### src/rtl/ex_pkg.sv
// ex_pkg: shared encodings for the execute stage with the multiply/divide unit.
// Holds the funct codes, alu_op and forwarding selects, and the MDU state enum.
package ex_pkg;

    // funct field (imm[5:0]) encodings used when alu_op selects funct decode
    localparam logic [5:0] FUNCT_ADD   = 6'b100000;
    localparam logic [5:0] FUNCT_SUB   = 6'b100010;
    localparam logic [5:0] FUNCT_AND   = 6'b100100;
    localparam logic [5:0] FUNCT_OR    = 6'b100101;
    localparam logic [5:0] FUNCT_NOR   = 6'b100111;
    localparam logic [5:0] FUNCT_SLT   = 6'b101010;
    localparam logic [5:0] FUNCT_MULT  = 6'b011000;
    localparam logic [5:0] FUNCT_MULTU = 6'b011001;
    localparam logic [5:0] FUNCT_DIV   = 6'b011010;
    localparam logic [5:0] FUNCT_DIVU  = 6'b011011;
    localparam logic [5:0] FUNCT_MFHI  = 6'b010000;
    localparam logic [5:0] FUNCT_MFLO  = 6'b010010;

    // alu_op encodings
    localparam logic [1:0] ALU_ADD   = 2'b00;
    localparam logic [1:0] ALU_SUB   = 2'b01;
    localparam logic [1:0] ALU_FUNCT = 2'b10;

    // forwarding selects; 2'b11 falls back to the register value
    localparam logic [1:0] FWD_REG = 2'b00;
    localparam logic [1:0] FWD_WB  = 2'b01;
    localparam logic [1:0] FWD_MEM = 2'b10;

    // iterative multiply/divide unit states
    typedef enum logic [1:0] {
        IDLE = 2'b00,
        BUSY = 2'b01,
        DONE = 2'b10
    } mdu_state_e;

endpackage

### src/rtl/ex_stage_mdu_if.sv
// ex_stage_mdu_if: ID/EX operand bus in, EX/MEM register bus out, plus stall.
// master = upstream pipeline/driver, slave = the execute stage.
interface ex_stage_mdu_if #(
    parameter int XLEN  = 32,
    parameter int RADDR = 5
);
    logic             in_valid;
    logic [XLEN-1:0]  pc4;
    logic [XLEN-1:0]  rs_data;
    logic [XLEN-1:0]  rt_data;
    logic [XLEN-1:0]  imm;
    logic [RADDR-1:0] rt_addr;
    logic [RADDR-1:0] rd_addr;
    logic             alu_src;
    logic             reg_dest;
    logic [1:0]       alu_op;
    logic [1:0]       fwd_a;
    logic [1:0]       fwd_b;
    logic [XLEN-1:0]  mem_result;
    logic [XLEN-1:0]  wb_result;

    logic             stall;
    logic             out_valid;
    logic [XLEN-1:0]  out_result;
    logic [XLEN-1:0]  out_store_data;
    logic [RADDR-1:0] out_rd;
    logic             out_zero;
    logic [XLEN-1:0]  out_branch_target;
    logic             illegal_op;

    modport master (
        output in_valid, pc4, rs_data, rt_data, imm, rt_addr, rd_addr,
               alu_src, reg_dest, alu_op, fwd_a, fwd_b, mem_result, wb_result,
        input  stall, out_valid, out_result, out_store_data, out_rd,
               out_zero, out_branch_target, illegal_op
    );

    modport slave (
        input  in_valid, pc4, rs_data, rt_data, imm, rt_addr, rd_addr,
               alu_src, reg_dest, alu_op, fwd_a, fwd_b, mem_result, wb_result,
        output stall, out_valid, out_result, out_store_data, out_rd,
               out_zero, out_branch_target, illegal_op
    );
endinterface

### src/rtl/ex_mdu.sv
// ex_mdu: iterative multiply/divide unit with HI/LO.
// One bit per cycle for XLEN cycles in BUSY, then HI/LO are written on the
// edge leaving DONE. Signed ops run on magnitudes and fix signs at the end.
// Macro EX_DIV_EN: when defined the restoring divider is built; otherwise
// only multiply is accepted and a divide start is ignored.
module ex_mdu
    import ex_pkg::*;
#(
    parameter int XLEN = 32
) (
    input  logic            clock,
    input  logic            reset,
    input  logic            start,
    input  logic            op_div,
    input  logic            op_unsigned,
    input  logic [XLEN-1:0] op_a,
    input  logic [XLEN-1:0] op_b,
    output logic            busy,
    output logic [XLEN-1:0] hi,
    output logic [XLEN-1:0] lo
);

    localparam int CNT_W = $clog2(XLEN);

    mdu_state_e       state, state_next;
    logic [CNT_W-1:0] cnt;
    logic [XLEN-1:0]  acc_hi;     // partial product high half / remainder
    logic [XLEN-1:0]  acc_lo;     // multiplier / dividend-then-quotient
    logic [XLEN-1:0]  opnd;       // multiplicand / divisor magnitude
    logic             neg_lo;     // negate product or quotient at the end
    logic             go, last_step;
    logic             neg_a, neg_b;
    logic [XLEN-1:0]  mag_a, mag_b;
    logic [XLEN:0]    mul_sum;
    logic [2*XLEN-1:0] prod_mag, prod_res;
    logic [XLEN-1:0]  hi_res, lo_res;

`ifdef EX_DIV_EN
    logic             is_div;
    logic             neg_hi;     // remainder follows the dividend sign
    logic             div_zero;
    logic [XLEN-1:0]  dividend;
    logic [XLEN:0]    div_shift;
    logic             div_ge;
    logic [XLEN-1:0]  div_diff;

    assign go        = start;
    assign div_shift = {acc_hi, acc_lo[XLEN-1]};
    assign div_ge    = div_shift >= {1'b0, opnd};
    // low bits of the full difference; the top bit is zero whenever div_ge
    assign div_diff  = div_shift[XLEN-1:0] - opnd;
`else
    assign go = start & ~op_div;
`endif

    assign neg_a     = ~op_unsigned & op_a[XLEN-1];
    assign neg_b     = ~op_unsigned & op_b[XLEN-1];
    assign mag_a     = neg_a ? -op_a : op_a;
    assign mag_b     = neg_b ? -op_b : op_b;
    assign mul_sum   = {1'b0, acc_hi} + {1'b0, (acc_lo[0] ? opnd : '0)};
    assign last_step = (cnt == CNT_W'(XLEN - 1));
    assign busy      = (state != IDLE);

    // state register
    always_ff @(posedge clock) begin
        if (reset) state <= IDLE;
        else       state <= state_next;
    end

    // next-state: start -> XLEN iterations -> one write-back cycle
    always_comb begin
        state_next = state;
        case (state)
            IDLE:    if (go) state_next = BUSY;
            BUSY:    if (last_step) state_next = DONE;
            DONE:    state_next = IDLE;
            default: state_next = IDLE;
        endcase
    end

    // final sign correction and divide-by-zero result
    always_comb begin
        prod_mag = {acc_hi, acc_lo};
        prod_res = neg_lo ? -prod_mag : prod_mag;
        hi_res   = prod_res[2*XLEN-1:XLEN];
        lo_res   = prod_res[XLEN-1:0];
`ifdef EX_DIV_EN
        if (is_div) begin
            if (div_zero) begin
                lo_res = '1;
                hi_res = dividend;
            end else begin
                lo_res = neg_lo ? -acc_lo : acc_lo;
                hi_res = neg_hi ? -acc_hi : acc_hi;
            end
        end
`endif
    end

    // operand capture, one iteration per BUSY cycle, HI/LO write-back
    always_ff @(posedge clock) begin
        if (reset) begin
            cnt    <= '0;
            acc_hi <= '0;
            acc_lo <= '0;
            opnd   <= '0;
            neg_lo <= 1'b0;
            hi     <= '0;
            lo     <= '0;
`ifdef EX_DIV_EN
            is_div   <= 1'b0;
            neg_hi   <= 1'b0;
            div_zero <= 1'b0;
            dividend <= '0;
`endif
        end else begin
            case (state)
                IDLE: if (go) begin
                    cnt    <= '0;
                    acc_hi <= '0;
                    neg_lo <= neg_a ^ neg_b;
`ifdef EX_DIV_EN
                    is_div   <= op_div;
                    neg_hi   <= neg_a;
                    div_zero <= (op_b == '0);
                    dividend <= op_a;
                    if (op_div) begin
                        acc_lo <= mag_a;
                        opnd   <= mag_b;
                    end else
`endif
                    begin
                        acc_lo <= mag_b;
                        opnd   <= mag_a;
                    end
                end
                BUSY: begin
                    cnt <= cnt + 1'b1;
`ifdef EX_DIV_EN
                    if (is_div) begin
                        acc_hi <= div_ge ? div_diff : div_shift[XLEN-1:0];
                        acc_lo <= {acc_lo[XLEN-2:0], div_ge};
                    end else
`endif
                    begin
                        {acc_hi, acc_lo} <= {mul_sum, acc_lo[XLEN-1:1]};
                    end
                end
                DONE: begin
                    hi <= hi_res;
                    lo <= lo_res;
                end
                default: ;
            endcase
        end
    end

endmodule

### src/rtl/ex_stage_mdu.sv
// ex_stage_mdu: execute stage with forwarding, ALU, branch target, an
// iterative multiply/divide unit and the EX/MEM output register.
// Macro EX_DIV_EN: when defined div/divu run on the MDU; otherwise they
// pulse illegal_op, leave HI/LO alone and do not stall.
module ex_stage_mdu
    import ex_pkg::*;
#(
    parameter int XLEN  = 32,
    parameter int RADDR = 5
) (
    input logic           clock,
    input logic           reset,
    ex_stage_mdu_if.slave bus
);

    logic [XLEN-1:0]  op_a, fwd_b_val, op_b, alu_result, hi, lo;
    logic [5:0]       funct;
    logic             is_funct, is_mul, is_div, is_mdu, div_illegal;
    logic             alu_illegal, accept, mdu_start, mdu_busy;

    logic             valid_q, zero_q, illegal_q;
    logic [XLEN-1:0]  result_q, store_q, target_q;
    logic [RADDR-1:0] rd_q;

    assign funct    = bus.imm[5:0];
    assign is_funct = (bus.alu_op == ALU_FUNCT);
    assign is_mul   = is_funct && (funct == FUNCT_MULT || funct == FUNCT_MULTU);
    assign is_div   = is_funct && (funct == FUNCT_DIV  || funct == FUNCT_DIVU);
`ifdef EX_DIV_EN
    assign is_mdu      = is_mul | is_div;
    assign div_illegal = 1'b0;
`else
    assign is_mdu      = is_mul;
    assign div_illegal = is_div;
`endif
    // nothing is consumed while the MDU owns the stage
    assign accept    = bus.in_valid & ~mdu_busy;
    assign mdu_start = accept & is_mdu;

    // forwarding muxes; the unused select code behaves as the register path
    always_comb begin
        case (bus.fwd_a)
            FWD_MEM: op_a = bus.mem_result;
            FWD_WB:  op_a = bus.wb_result;
            default: op_a = bus.rs_data;
        endcase
        case (bus.fwd_b)
            FWD_MEM: fwd_b_val = bus.mem_result;
            FWD_WB:  fwd_b_val = bus.wb_result;
            default: fwd_b_val = bus.rt_data;
        endcase
        op_b = bus.alu_src ? bus.imm : fwd_b_val;
    end

    // ALU; MDU codes produce nothing here, unknown functs give 0 + illegal
    always_comb begin
        alu_result  = '0;
        alu_illegal = 1'b0;
        case (bus.alu_op)
            ALU_SUB:   alu_result = op_a - op_b;
            ALU_FUNCT: begin
                case (funct)
                    FUNCT_ADD:  alu_result = op_a + op_b;
                    FUNCT_SUB:  alu_result = op_a - op_b;
                    FUNCT_AND:  alu_result = op_a & op_b;
                    FUNCT_OR:   alu_result = op_a | op_b;
                    FUNCT_NOR:  alu_result = ~(op_a | op_b);
                    FUNCT_SLT:  alu_result = {{(XLEN-1){1'b0}}, $signed(op_a) < $signed(op_b)};
                    FUNCT_MFHI: alu_result = hi;
                    FUNCT_MFLO: alu_result = lo;
                    FUNCT_MULT, FUNCT_MULTU, FUNCT_DIV, FUNCT_DIVU: ;
                    default:    alu_illegal = 1'b1;
                endcase
            end
            default:   alu_result = op_a + op_b;
        endcase
    end

    ex_mdu #(.XLEN(XLEN)) u_mdu (
        .clock       (clock),
        .reset       (reset),
        .start       (mdu_start),
        .op_div      (funct[1]),
        .op_unsigned (funct[0]),
        .op_a        (op_a),
        .op_b        (op_b),
        .busy        (mdu_busy),
        .hi          (hi),
        .lo          (lo)
    );

    // EX/MEM register: bubbles and MDU starts clear valid and hold the data
    always_ff @(posedge clock) begin
        if (reset) begin
            valid_q   <= 1'b0;
            zero_q    <= 1'b0;
            illegal_q <= 1'b0;
            result_q  <= '0;
            store_q   <= '0;
            target_q  <= '0;
            rd_q      <= '0;
        end else begin
            valid_q   <= 1'b0;
            illegal_q <= 1'b0;
            if (accept && !is_mdu) begin
                if (div_illegal) begin
                    illegal_q <= 1'b1;
                end else begin
                    valid_q   <= 1'b1;
                    illegal_q <= alu_illegal;
                    result_q  <= alu_result;
                    zero_q    <= (alu_result == '0);
                    store_q   <= fwd_b_val;
                    rd_q      <= bus.reg_dest ? bus.rd_addr : bus.rt_addr;
                    target_q  <= bus.pc4 + (bus.imm << 2);
                end
            end
        end
    end

    assign bus.stall             = mdu_busy;
    assign bus.out_valid         = valid_q;
    assign bus.out_result        = result_q;
    assign bus.out_store_data    = store_q;
    assign bus.out_rd            = rd_q;
    assign bus.out_zero          = zero_q;
    assign bus.out_branch_target = target_q;
    assign bus.illegal_op        = illegal_q;

endmodule
### src/flat_wrapper.sv
// flat-port wrapper written by rule: the top's interface ports become plain ports
module ex_stage_mdu_flat import ex_pkg::*;
#(
    parameter int XLEN  = 32,
    parameter int RADDR = 5
)
  (clock, reset, bus_in_valid, bus_pc4, bus_rs_data, bus_rt_data, bus_imm, bus_rt_addr, bus_rd_addr, bus_alu_src, bus_reg_dest, bus_alu_op, bus_fwd_a, bus_fwd_b, bus_mem_result, bus_wb_result, bus_stall, bus_out_valid, bus_out_result, bus_out_store_data, bus_out_rd, bus_out_zero, bus_out_branch_target, bus_illegal_op);
  ex_stage_mdu_if #(.XLEN(XLEN), .RADDR(RADDR)) bus_i ();
  input logic clock;
  input logic reset;
  input wire logic [$bits(bus_i.in_valid)-1:0] bus_in_valid;
  input wire logic [$bits(bus_i.pc4)-1:0] bus_pc4;
  input wire logic [$bits(bus_i.rs_data)-1:0] bus_rs_data;
  input wire logic [$bits(bus_i.rt_data)-1:0] bus_rt_data;
  input wire logic [$bits(bus_i.imm)-1:0] bus_imm;
  input wire logic [$bits(bus_i.rt_addr)-1:0] bus_rt_addr;
  input wire logic [$bits(bus_i.rd_addr)-1:0] bus_rd_addr;
  input wire logic [$bits(bus_i.alu_src)-1:0] bus_alu_src;
  input wire logic [$bits(bus_i.reg_dest)-1:0] bus_reg_dest;
  input wire logic [$bits(bus_i.alu_op)-1:0] bus_alu_op;
  input wire logic [$bits(bus_i.fwd_a)-1:0] bus_fwd_a;
  input wire logic [$bits(bus_i.fwd_b)-1:0] bus_fwd_b;
  input wire logic [$bits(bus_i.mem_result)-1:0] bus_mem_result;
  input wire logic [$bits(bus_i.wb_result)-1:0] bus_wb_result;
  output wire logic [$bits(bus_i.stall)-1:0] bus_stall;
  output wire logic [$bits(bus_i.out_valid)-1:0] bus_out_valid;
  output wire logic [$bits(bus_i.out_result)-1:0] bus_out_result;
  output wire logic [$bits(bus_i.out_store_data)-1:0] bus_out_store_data;
  output wire logic [$bits(bus_i.out_rd)-1:0] bus_out_rd;
  output wire logic [$bits(bus_i.out_zero)-1:0] bus_out_zero;
  output wire logic [$bits(bus_i.out_branch_target)-1:0] bus_out_branch_target;
  output wire logic [$bits(bus_i.illegal_op)-1:0] bus_illegal_op;
  assign bus_i.in_valid = bus_in_valid;
  assign bus_i.pc4 = bus_pc4;
  assign bus_i.rs_data = bus_rs_data;
  assign bus_i.rt_data = bus_rt_data;
  assign bus_i.imm = bus_imm;
  assign bus_i.rt_addr = bus_rt_addr;
  assign bus_i.rd_addr = bus_rd_addr;
  assign bus_i.alu_src = bus_alu_src;
  assign bus_i.reg_dest = bus_reg_dest;
  assign bus_i.alu_op = bus_alu_op;
  assign bus_i.fwd_a = bus_fwd_a;
  assign bus_i.fwd_b = bus_fwd_b;
  assign bus_i.mem_result = bus_mem_result;
  assign bus_i.wb_result = bus_wb_result;
  assign bus_stall = bus_i.stall;
  assign bus_out_valid = bus_i.out_valid;
  assign bus_out_result = bus_i.out_result;
  assign bus_out_store_data = bus_i.out_store_data;
  assign bus_out_rd = bus_i.out_rd;
  assign bus_out_zero = bus_i.out_zero;
  assign bus_out_branch_target = bus_i.out_branch_target;
  assign bus_illegal_op = bus_i.illegal_op;
  ex_stage_mdu #(.XLEN(XLEN), .RADDR(RADDR)) u_core (.clock(clock), .reset(reset), .bus(bus_i));
endmodule
### config.mk
export PLATFORM = ihp-sg13g2
export DESIGN_NAME = ex_stage_mdu_flat
export DESIGN_NICKNAME = d
export VERILOG_FILES = /design/src/rtl/ex_pkg.sv /design/src/rtl/ex_stage_mdu_if.sv /design/src/rtl/ex_mdu.sv /design/src/rtl/ex_stage_mdu.sv /design/src/flat_wrapper.sv
export SDC_FILE = /design/constraint.sdc
export NUM_CORES = 1
export LEC_CHECK = 0
export BUFFER_PORTS_ARGS = -buffer_cell sg13g2_buf_2
export CAP_MARGIN = 40
export CELL_PAD_IN_SITES_DETAIL_PLACEMENT = 1
export CELL_PAD_IN_SITES_GLOBAL_PLACEMENT = 1
export CORE_ASPECT_RATIO = 0.8
export CORE_MARGIN = 24
export CORE_UTILIZATION = 47
export CTS_BUF_LIST = sg13g2_buf_8
export CTS_CLUSTER_SIZE = 7
export DETAILED_ROUTE_END_ITERATION = 10
export GPL_ROUTABILITY_DRIVEN = 0
export PLACE_DENSITY_LB_ADDON = 0.3
export SYNTH_ARGS = -nofsm -noshare
export SYNTH_HDL_FRONTEND = slang
export SYNTH_HIERARCHICAL = 1
export SYNTH_SLANG_ARGS = --single-unit
### constraint.sdc
create_clock -name clock -period 5 [get_ports clock]
set_clock_uncertainty 0.2 [all_clocks]
set_input_delay 1 -clock clock [delete_from_list [all_inputs] [get_ports clock]]
set_output_delay 1 -clock clock [all_outputs]
set_load 0.01 [all_outputs]
[Word level (Yosys, flattened, before mapping)]
Cells that the tools add are included.
Word-level totals
  flip-flop bits (word level): 272
  input bits: 213
  output and inout bits: 105
Operators by class
  add/sub/neg operators: 8
  magnitude comparators: 1
  equality and inequality tests: 23
  multiplexer cells: 23
  bitwise gates (word level): 14
  reductions and logical operators: 16
Operators by type and width (number)
  $pmux 32 s2: 5
  $pmux 32 s8: 1
  $mux 32: 6
  $add 32x32->32: 2
  $mux 64: 1
  $neg 32->32: 2
  $neg 64->64: 1
  $eq 6x5->1 const B: 6
  $eq 6x6->1 const B: 6
  $add 32x32->33: 1
  $and 32x32->32: 1
  $logic_not 32->1: 1
  $lt 32x32->1: 1
  $not 32->32: 1
  $or 32x32->32: 1
  $sub 32x32->32: 1
  $reduce_or 12->1: 1
  $mux 5: 2
  $pmux 5 s2: 1
  $eq 2x1->1 const B: 4
  $eq 2x2->1 const B: 4
  $reduce_and 2->1: 4
  $add 5x1->5 const B: 1
  $and 1x1->1: 5
  other kinds (13): 26

[Longest topological paths before layout]
Gate-level depths: netlist of the first run.
  depth in word-level cells: 8
  depth in mapped cells: 27

[Modules after synthesis]
The synthesis of the first run kept the hierarchy.
Modules (own cells, without submodules)
  ex_stage_mdu: times used 1, cells an instance 2217, area each 26424.9 um^2
  ex_mdu: times used 1, cells an instance 1631, area each 21884.3 um^2

[Least setup slack after synthesis of the first run]
No wires, ideal clock.
  kind: in2reg
  start: input port bus_fwd_a[0]
  end: register u_core.zero_q, in the netlist u_core/bus.out_zero
  setup time: 0.128 ns
  data arrival time: 3.727 ns
  path slack: 0.945 ns
  stages: 24
  buffers on the path: 7
  cells stage by stage: buf_4 mux2_1 mux2_1 buf_2 or4_1 a22oi_1 buf_2 nor3_2 nor3_2 or3_1 buf_8 a21o_1 buf_4 nand3_1 a221oi_1 buf_4 a22oi_1 or3_1 buf_2 o21ai_1 mux2_1 a221oi_1 nand4_1 o21ai_1
Between the ends
  cells in the longest elaborated chain, start to end: 7
  elaborated cells on any way between the ends: 12
RTL lines
  start: declaration: RTL line flat_wrapper.sv:21  | input wire logic [$bits(bus_i.fwd_a)-1:0] bus_fwd_a;
  $eq 2x1->1 or $eq 2x2->1 (tied branches): RTL line ex_stage_mdu.sv:42  | case (bus.fwd_a)
  $pmux 32 s2 *: RTL line ex_stage_mdu.sv:42
  net u_core.op_a[0]: RTL line ex_stage_mdu.sv:16  | logic [XLEN-1:0] op_a, fwd_b_val, op_b, alu_result, hi, lo;
  parallel branches: the longest is 3 deep, another holds $sub 32x32->32
  $pmux 32 s2 *: RTL line ex_stage_mdu.sv:59  | case (bus.alu_op)
  $logic_not 32->1 *: RTL line ex_stage_mdu.sv:112  | zero_q <= (alu_result == '0);
  end signal: assignment: RTL line ex_stage_mdu.sv:112
  end: declaration: RTL line ex_stage_mdu.sv:21  | logic valid_q, zero_q, illegal_q;
Mark *: on every way through the listed nets, which the timed path passes.
A chain may end at the register's enable or synchronous reset.

[Worst setup path in the final report of the first run]
  start: input port bus_fwd_b[0]
  end: register u_core.zero_q, in the netlist u_core/bus.out_zero
Between the ends
  cells in the longest elaborated chain, start to end: 8
  elaborated cells on any way between the ends: 13
RTL lines
  start: declaration: RTL line flat_wrapper.sv:22  | input wire logic [$bits(bus_i.fwd_b)-1:0] bus_fwd_b;
  $eq 2x1->1 or $eq 2x2->1 (tied branches): RTL line ex_stage_mdu.sv:47  | case (bus.fwd_b)
  $pmux 32 s2 *: RTL line ex_stage_mdu.sv:47
  $mux 32 *: RTL line ex_stage_mdu.sv:52  | op_b = bus.alu_src ? bus.imm : fwd_b_val;
  parallel branches: the longest is 3 deep, another holds $sub 32x32->32
  $pmux 32 s2 *: RTL line ex_stage_mdu.sv:59
  $logic_not 32->1 *: RTL line ex_stage_mdu.sv:112
Every way passes the cells marked *.

==> metrics, run 1 <==
outcome=finished, final reports clean; WL Metal4=5.64 mm; Highest Signal Layer=Metal5; RSZ-0062 raised after global routing=false; Max VDD drop=4540 uV; hpwl dp=approximately 120 mm; DR vias/cell=6.41; synth cell count leaders=nor2_1, nand2_1, a21oi_1, o21ai_1, buf_1; Syn Area/Cell=around 13 um^2; cell with the most instances after synthesis=nor2_1; Core Area=102000 um^2; Cell Rows=between 70 and 80; chip height=between 300 and 400 um; CP startpoint=bus_fwd_b[0]; mapped cell area=48300 um^2; reg2reg end=u_core/u_mdu/acc_hi[29]$_SDFFE_PP0P_; post-synth top area share=roughly 28%; Simple-Gate Fraction of Synth Area=28.6%; antenna violations before repair=0; Worst-Margin Slew=0.692 ns; clock slew at reported path FFs=0.05 ns; DRC=0; final hold violations=0; hold_buf cts=0; Seq/Total Area, Yosys=between 20% and 30%; worst path bufs/invs=5; Post-CTS Resized=0; total die area=roughly 140000 um^2; Cells after Synth=around 3800; clock root cell=buf_8; Hold Crit Class=reg2reg; Die Wd=~410 um; Port Buffers=317; Worst setup EP type=flop; CP Capture Point=u_core/bus.out_zero$_SDFFE_PP0P_; most frequent CP cell=buf_2; main flop type after synthesis=dfrbpq_1; post-synthesis mux area share=6.28%; cell family with most CP delay=compound AO/OA/AOI/OAI gates; top cells by area, synth=dfrbpq_1, nor2_1, a21oi_1; clock sinks=272; drt first-iter violations=1702; n_diodes=0; H-Tree Depth=3; first-pass GRT wire length=209 mm; fin cells=4406; CP peak stage delay=about 0.40 ns; Antenna Nets Post-Route=0; worst reg2reg path depth=17; Crit Path Class=in2reg; Max Clock Freq=209 MHz; largest net degree at the start of global routing=9; Vias=28236; final period utilization=95.8%; clk buf depth=3; final wirelength=around 140 mm; Worst path slowest cell=a221oi_1; Max Cap Viol=0; Metal3 wire length=61.4 mm; vias in the first global route=29051; setup slack at placement=-0.0659 ns; Final Max Slew Viols=0; largest family of logic cells by synthesized area=simple AND/OR/NAND/NOR gates; design area=53200 um^2; worst setup margin=0.209 ns; final setup fails=0; Hold Path Stages=2; fillcell total=7728; Placed Area=52000 um^2; area growth from synthesis to final layout=10.1%; Lkg Pwr=2760 nW; Initial Util=47.6%; reg2reg setup slack=roughly 1.4 ns; Placed Cells=4356; cts bufs inserted=48; max-fanout violation count=0; io pins=~320; DR pass1 iterations=5; Worst-Skew Late Latency=approximately 0.35 ns; nets=between 4000 and 5000; worst path cell trace=buf_2 -> buf_2 -> buf_8 -> buf_2 -> buf_1 -> mux2_1 -> mux2_1 -> a21oi_1 -> xnor2_1 -> nor4_1 -> nor2_1 -> a21oi_1 -> or2_1 -> and4_1 -> a221oi_1 -> a22oi_1 -> or3_1 -> a21o_1 -> a221oi_1 -> and3_1 -> nand4_1 -> o21ai_1; Metal2 WL=72.0 mm; Worst Path Max Fanout=8; share of cells above drive strength 1=9.49%; critical path depth=22; # Taps=0; #FFs+latches synth=around 270; minimum clock period=4.79 ns; Yosys warning count=5; CTS tree=built; post-synthesis compound-gate area fraction=19.7%; relative slew slack=72.4%; Synth cell types=41; Design Power=5.88 mW; FF-to-FF Start=u_core/u_mdu/acc_lo[0]$_SDFFE_PP0P_; top cell type by total area after synthesis=dfrbpq_1; XOR/XNOR Fraction of Synth Area=8.62%; GRT Total Usage=13.0%; setup bufs post-CTS=0; WL per Instance=31.6 um; WP data arrival=just under 5 ns; Critical Path Start Type=input port; pwr dens=approximately 110 nW/um^2; fin util=52.4%; worst endpoint required time=5.02 ns; total gr overflow=0
cells by family after synthesis:
kind of cell / after synthesis
multiplexers: 167
AND/OR/NAND/NOR: 1619
AO/OA/AOI/OAI: 953
other: 2
buffers and inverters: 548
flip-flops: 272
XOR/XNOR: 287
power breakdown:
| group | total [mW] | switching (mW) | internal [mW] |
|---|---|---|---|
| Combinational | 1.43 | 0.885 | 0.547 |
| Clock | 1.38 | 0.656 | 0.723 |
| Sequential | 3.06 | 0.0260 | 3.04 |
| Total | 5.88 | 1.57 | 4.31 |
stage by stage:
step,setup TNS [ns],hold WS (ns)
3_3_place_gp,0,0.0799
6_report,0,0.0998
4_1_cts,0,0.0998
2_1_floorplan,0,0.0621
5_1_grt,0,0.110
3_5_place_dp,-0.0659,0.0876
worst register-to-register path, stage by stage, from the launching register on:
cell and delay (ns):
dfrbpq_1 0.29, buf_1 0.19, buf_1 0.20, buf_1 0.21, buf_1 0.20, a21o_1 0.17, nand2_1 0.09, o21ai_1 0.12
a22oi_1 0.14, or2_1 0.14, o21ai_1 0.35, a221oi_1 0.37, o21ai_1 0.31, nand4_1 0.16, nand3b_1 0.11, xnor2_1 0.11
a22oi_1 0.07, nor2_1 0.06
worst min path at each step:
stage                                                              from                                             to  slack (ns)
after floorplan                        u_core/u_mdu/hi[14]$_SDFFE_PP0P_               u_core/u_mdu/hi[14]$_SDFFE_PP0P_        0.06
after global placement                 u_core/u_mdu/hi[14]$_SDFFE_PP0P_               u_core/u_mdu/hi[14]$_SDFFE_PP0P_        0.08
after detailed placement               u_core/bus.out_zero$_SDFFE_PP0P_               u_core/bus.out_zero$_SDFFE_PP0P_        0.09
after CTS                 u_core/bus.out_branch_target[17]$_SDFFE_PP0P_  u_core/bus.out_branch_target[17]$_SDFFE_PP0P_         0.1
after global routing      u_core/bus.out_branch_target[17]$_SDFFE_PP0P_  u_core/bus.out_branch_target[17]$_SDFFE_PP0P_        0.11
final                      u_core/bus.out_branch_target[8]$_SDFFE_PP0P_   u_core/bus.out_branch_target[8]$_SDFFE_PP0P_         0.1
final cells by class:
class	count	area, um^2	share of cell area, %
clock inverter	1	5.44	0.0102
clock buffer	49	1160	2.17
inverter	118	660	1.24
multi-input combinational	3026	30500	57.4
timing repair buffer	668	5510	10.4
tie	272	1970	3.71
sequential	272	13300	25.1
sequential cells by signal, indices dropped and copies added, names as in the netlist, 32 cells and up:
signal and flops:
u_core/bus.out_store_data 32, u_core/u_mdu/acc_lo 32, u_core/bus.out_result 32, u_core/u_mdu/lo 32, u_core/u_mdu/acc_hi 32, u_core/u_mdu/opnd 32, u_core/bus.out_branch_target 32, u_core/u_mdu/hi 32
cells in the final DEF (no fill, tap or decap), types with 34 or more instances in the layout:
master,n
nor2_1,477
nor2b_1,34
buf_2,323
buf_1,339
buf_8,53
a221oi_1,64
and2_1,79
tiehi,272
nor4_1,34
a21oi_1,346
inv_1,109
dfrbpq_1,272
nand4_1,52
nand2_1,414
xor2_1,83
xnor2_1,204
a21o_1,70
nor3_1,137
nand3_1,81
a22oi_1,121
mux2_1,166
or2_1,74
nand2b_1,111
o21ai_1,344
metal layers:
metal	up-vias	track usage, %
Metal1	14135	-
Metal2	13350	32.2
Metal4	4	0.365
Metal3	747	20.7
Metal5	-	0
Note: power is estimated with default switching activity, not from simulation.
==> inputs of run 2 (changes only) <==
clock period = 4.9 ns   (was 5 ns; I/O delays follow)
==> metrics, run 2 (synthesis results as in run 1) <==
outcome=finished, final reports clean; Lkg Pwr=2770 nW; nets=approximately 4600; # Taps=0; Die Wd=406 um; final wirelength=139 mm; Reg area=13300 um^2; Hold Crit Class=reg2reg; worst endpoint required time=4.91 ns; clock root cell=buf_8; most common cell after layout, fill and taps aside=nor2_1; final hold violations=0; clock sinks=272; DR pass1 iterations=5; pwr dens=around 110 nW/um^2; Core Area=102000 um^2; final period utilization=94.9%; WL per Instance=approximately 31 um; Critical Path Start Type=input port; Worst Path Max Fanout=8; clock slew at reported path FFs=0.03 ns; max-fanout violation count=0; worst path bufs/invs=4; Crit Path Class=in2reg; minimum clock period=4.65 ns; Post-CTS Resized=0; Initial Util=between 40 and 50%; cts bufs inserted=48; Final TNS setup=0 ns; worst path cell trace=buf_2 -> buf_8 -> buf_1 -> mux2_1 -> mux2_1 -> mux2_1 -> buf_1 -> nor2_1 -> nand2b_1 -> nor3_2 -> or3_1 -> nand4_1 -> and4_1 -> a221oi_1 -> a22oi_1 -> or3_1 -> a21o_1 -> a221oi_1 -> and3_1 -> nand4_1 -> o21ai_1; area of the multi-input gates=just over 30000 um^2; hold_buf cts=0; reg2reg setup slack=1.28 ns; Port Buffers=317; fin util=52.5%; drt first-iter violations=1793; DR vias/cell=between 6 and 7; DRC=0; Worst path slowest cell=a221oi_1; setup slack at placement=-0.0388 ns; most frequent CP cell=mux2_1; Antenna Nets Post-Route=0; Max Clock Freq=roughly 220 MHz; final setup fails=0; CTS tree=built; io pins=318; cell family with most CP delay=simple AND/OR/NAND/NOR gates; vias in the first global route=29373; hpwl dp=116 mm; Cell Rows=75; Placed Area=52100 um^2; relative slew slack=approximately 72%; first-pass GRT wire length=roughly 210 mm; Worst-Margin Slew=0.709 ns; Max Cap Viol=0; antenna violations before repair=0; RSZ-0062 raised after global routing=false; commonest cells after routing, fill and taps aside=nor2_1, nand2_1, a21oi_1; Worst-Skew Late Latency=between 0.3 and 0.4 ns; clk buf depth=3; area growth from synthesis to final layout=10.2%; GRT Total Usage=between 10% and 20%; n_diodes=0; WP data arrival=4.66 ns; worst setup margin=0.250 ns; largest net degree at the start of global routing=9; chip height=335 um; fillcell total=roughly 7700; H-Tree Depth=3; Final Max Slew Viols=0; Vias=28164; share of cells above drive strength 1=9.65%; total gr overflow=0; setup bufs post-CTS=0; Max VDD drop=roughly 3200 uV; Worst setup EP type=flop; design area=53200 um^2; CP peak stage delay=0.42 ns; total die area=136000 um^2
## run 2: cell count changes in the layout (fill, tap and decap cells not counted), sizes merged
cell  delta
buf      +7
## run 2: metal layers
layer | vias up | track usage [%] | routed length, um
Metal4 | 8 | 0.235 | 5080
Metal1 | 14123 | - | -
Metal5 | - | 0 | 98
Metal3 | 701 | 20.9 | 61300
Metal2 | 13332 | 31.9 | 72000
## run 2: worst min-delay path: cells and delay by family, from the launching register on
family / cells / cell delay [ns]
DFF: 1 / 0.17
and+or+nand+nor: 1 / 0.04
AOI/OAI and AO/OA: 1 / 0.04
## run 2: cell type report
cell class	count	area share (%)
clock buffer	49	2.17
tie	272	3.71
clock inverter	1	0.0102
timing repair buffer	675	10.5
inverter	118	1.24
multi-input combinational	3026	57.4
sequential	272	25.0
## run 2: final timing paths
kind | start | endpoint | cells after the start
setup / recovery | bus_fwd_b[0] | u_core/bus.out_zero$_SDFFE_PP0P_ | 21
hold / removal | u_core/u_mdu/hi[13]$_SDFFE_PP0P_ | u_core/u_mdu/hi[13]$_SDFFE_PP0P_ | 2
setup reg to reg | u_core/u_mdu/acc_lo[0]$_SDFFE_PP0P_ | u_core/u_mdu/acc_hi[31]$_SDFFE_PP0P_ | 16
hold reg to reg | u_core/u_mdu/hi[13]$_SDFFE_PP0P_ | u_core/u_mdu/hi[13]$_SDFFE_PP0P_ | 2
## run 2: power by group
part	switching, mW	internal (mW)
Combinational	0.901	0.560
Sequential	0.0256	3.10
Clock	0.672	0.738
Total	1.60	4.40
## run 2: per-stage QoR
stage               std cells  hold slack (ns)  total power [mW]
detailed placement       4363           0.0805              4.59
CTS                      4413           0.0894              5.97
finish                   4413           0.0881              6.00
floorplan                4118           0.0621              4.19
global route             4413            0.102              6.24
global placement         4363           0.0818              4.55
==> inputs of run 3 (changes only) <==
BUFFER_PORTS_ARGS = -buffer_cell sg13g2_buf_4   (was -buffer_cell sg13g2_buf_2)
==> metrics, run 3 (synthesis results as in run 1) <==
Cell Rows=75; H-Tree Depth=3; Placed Cells=4362; Antenna Nets Post-Route=0; Max Clock Freq=215 MHz; final hold violations=0; Worst-Margin Slew=approximately 0.63 ns; largest net degree at the start of global routing=9; share of cells above drive strength 1=about a tenth; area growth from synthesis to final layout=13.7%; Lkg Pwr=2700 nW; hpwl dp=between 100 and 150 mm; clock slew at reported path FFs=~0.030 ns; relative slew slack=74.7%; WP data arrival=4.65 ns; drt first-iter violations=1859; clock root cell=buf_8; fin cells=between 4000 and 5000; RSZ-0062 raised after global routing=false; net load switching power=roughly 1.6 mW; Critical Path Start Type=input port; final setup fails=0; Final TNS setup=0 ns; worst setup margin=0.250 ns; Post-CTS Resized=0; Vias=28068; final wirelength=between 100 and 150 mm; total die area=136000 um^2; Worst-Skew Late Latency=0.33 ns; GRT Total Usage=13.0%; DR vias/cell=6.36; max-fanout violation count=0; CTS tree=built; worst endpoint required time=just under 5 ns; DRC=0; Gate power share=about a quarter; Max Cap Viol=0; Final Max Slew Viols=0; switching share of power=26.4%; pwr dens=110 nW/um^2; # Taps=0; DR pass1 iterations=5; worst hold slack=0.0913 ns; Pint=4.47 mW; final period utilization=94.9%; register share of total power=51.6%; Worst Path Max Fanout=8; setup bufs post-CTS=0; most common cell after layout, fill and taps aside=nor2_1; hold_buf cts=0; setup slack at placement=-0.0193 ns; outcome=finished, final reports clean; minimum clock period=4.65 ns; first-pass GRT wire length=210 mm; Die Wd=406 um; fin util=approximately 54%; chip height=between 300 and 400 um; io pins=between 300 and 400; Core Area=102000 um^2; cts bufs inserted=48; total gr overflow=0; clk buf depth=3; nets=4625; Clk pwr share=between 20% and 30%; clock sinks=approximately 270; n_diodes=0; vias in the first global route=28872; WL per Instance=31.6 um; commonest cells after routing, fill and taps aside=nor2_1, nand2_1, a21oi_1; Max VDD drop=4130 uV; Port Buffers=317; Crit Path Class=in2reg; Initial Util=47.6%; antenna violations before repair=0; Worst setup EP type=flop; Hold Crit Class=reg2reg
run 3: final timing paths:
path                                             from                                   end  slack [ns]  cells after the start
hold reg to reg      u_core/u_mdu/hi[31]$_SDFFE_PP0P_      u_core/u_mdu/hi[31]$_SDFFE_PP0P_        0.09                      2
hold / removal       u_core/u_mdu/hi[31]$_SDFFE_PP0P_      u_core/u_mdu/hi[31]$_SDFFE_PP0P_        0.09                      2
setup reg to reg  u_core/u_mdu/acc_lo[0]$_SDFFE_PP0P_  u_core/u_mdu/acc_hi[31]$_SDFFE_PP0P_        1.48                     15
setup / recovery                         bus_fwd_b[0]      u_core/bus.out_zero$_SDFFE_PP0P_        0.25                     24
run 3: stage by stage:
step / cell area [um^2] / total power, mW
floorplan: 50300 / 4.19
global placement: 53800 / 4.62
detailed placement: 53800 / 4.66
CTS: 55000 / 6.05
global route: 55000 / 6.31
finish: 55000 / 6.07
run 3: power by group through the flow:
stage | combinational [mW] | clock (mW) | sequential [mW]
global route | 1.67 | 1.50 | 3.13
global placement | 1.46 | 0 | 3.16
detailed placement | 1.50 | 0 | 3.16
finish | 1.53 | 1.40 | 3.13
CTS | 1.51 | 1.41 | 3.13
floorplan | 1.02 | 0 | 3.17
run 3: metal layers:
layer / up-vias / routed length (um) / track usage (%)
Metal5: - / 29 / 0
Metal1: 14149 / - / -
Metal3: 674 / 61200 / 20.7
Metal2: 13237 / 73200 / 32.2
Metal4: 8 / 5000 / 0.235
run 3: layout make-up:
class                      count  area, um^2
timing repair buffer         674        7290
clock inverter                 1        5.44
inverter                     118         660
fill                        7586       46600
clock buffer                  49        1160
tie                          272        1970
sequential                   272       13300
multi-input combinational   3026       30500
run 3: worst max-delay path, stage by stage:
cell	delay (ns)
buf_4	0.10
buf_8	0.10
buf_8	0.08
buf_2	0.13
buf_2	0.17
buf_1	0.13
buf_1	0.19
buf_1	0.20
mux2_1	0.20
nor2_1	0.06
a21oi_1	0.06
a21oi_1	0.32
nand2_1	0.33
and2_1	0.19
nor2_1	0.14
and2_1	0.14
nand2_1	0.06
a22oi_1	0.23
nor3_1	0.10
o21ai_1	0.19
a21o_1	0.18
and3_1	0.14
nand4_1	0.13
o21ai_1	0.11
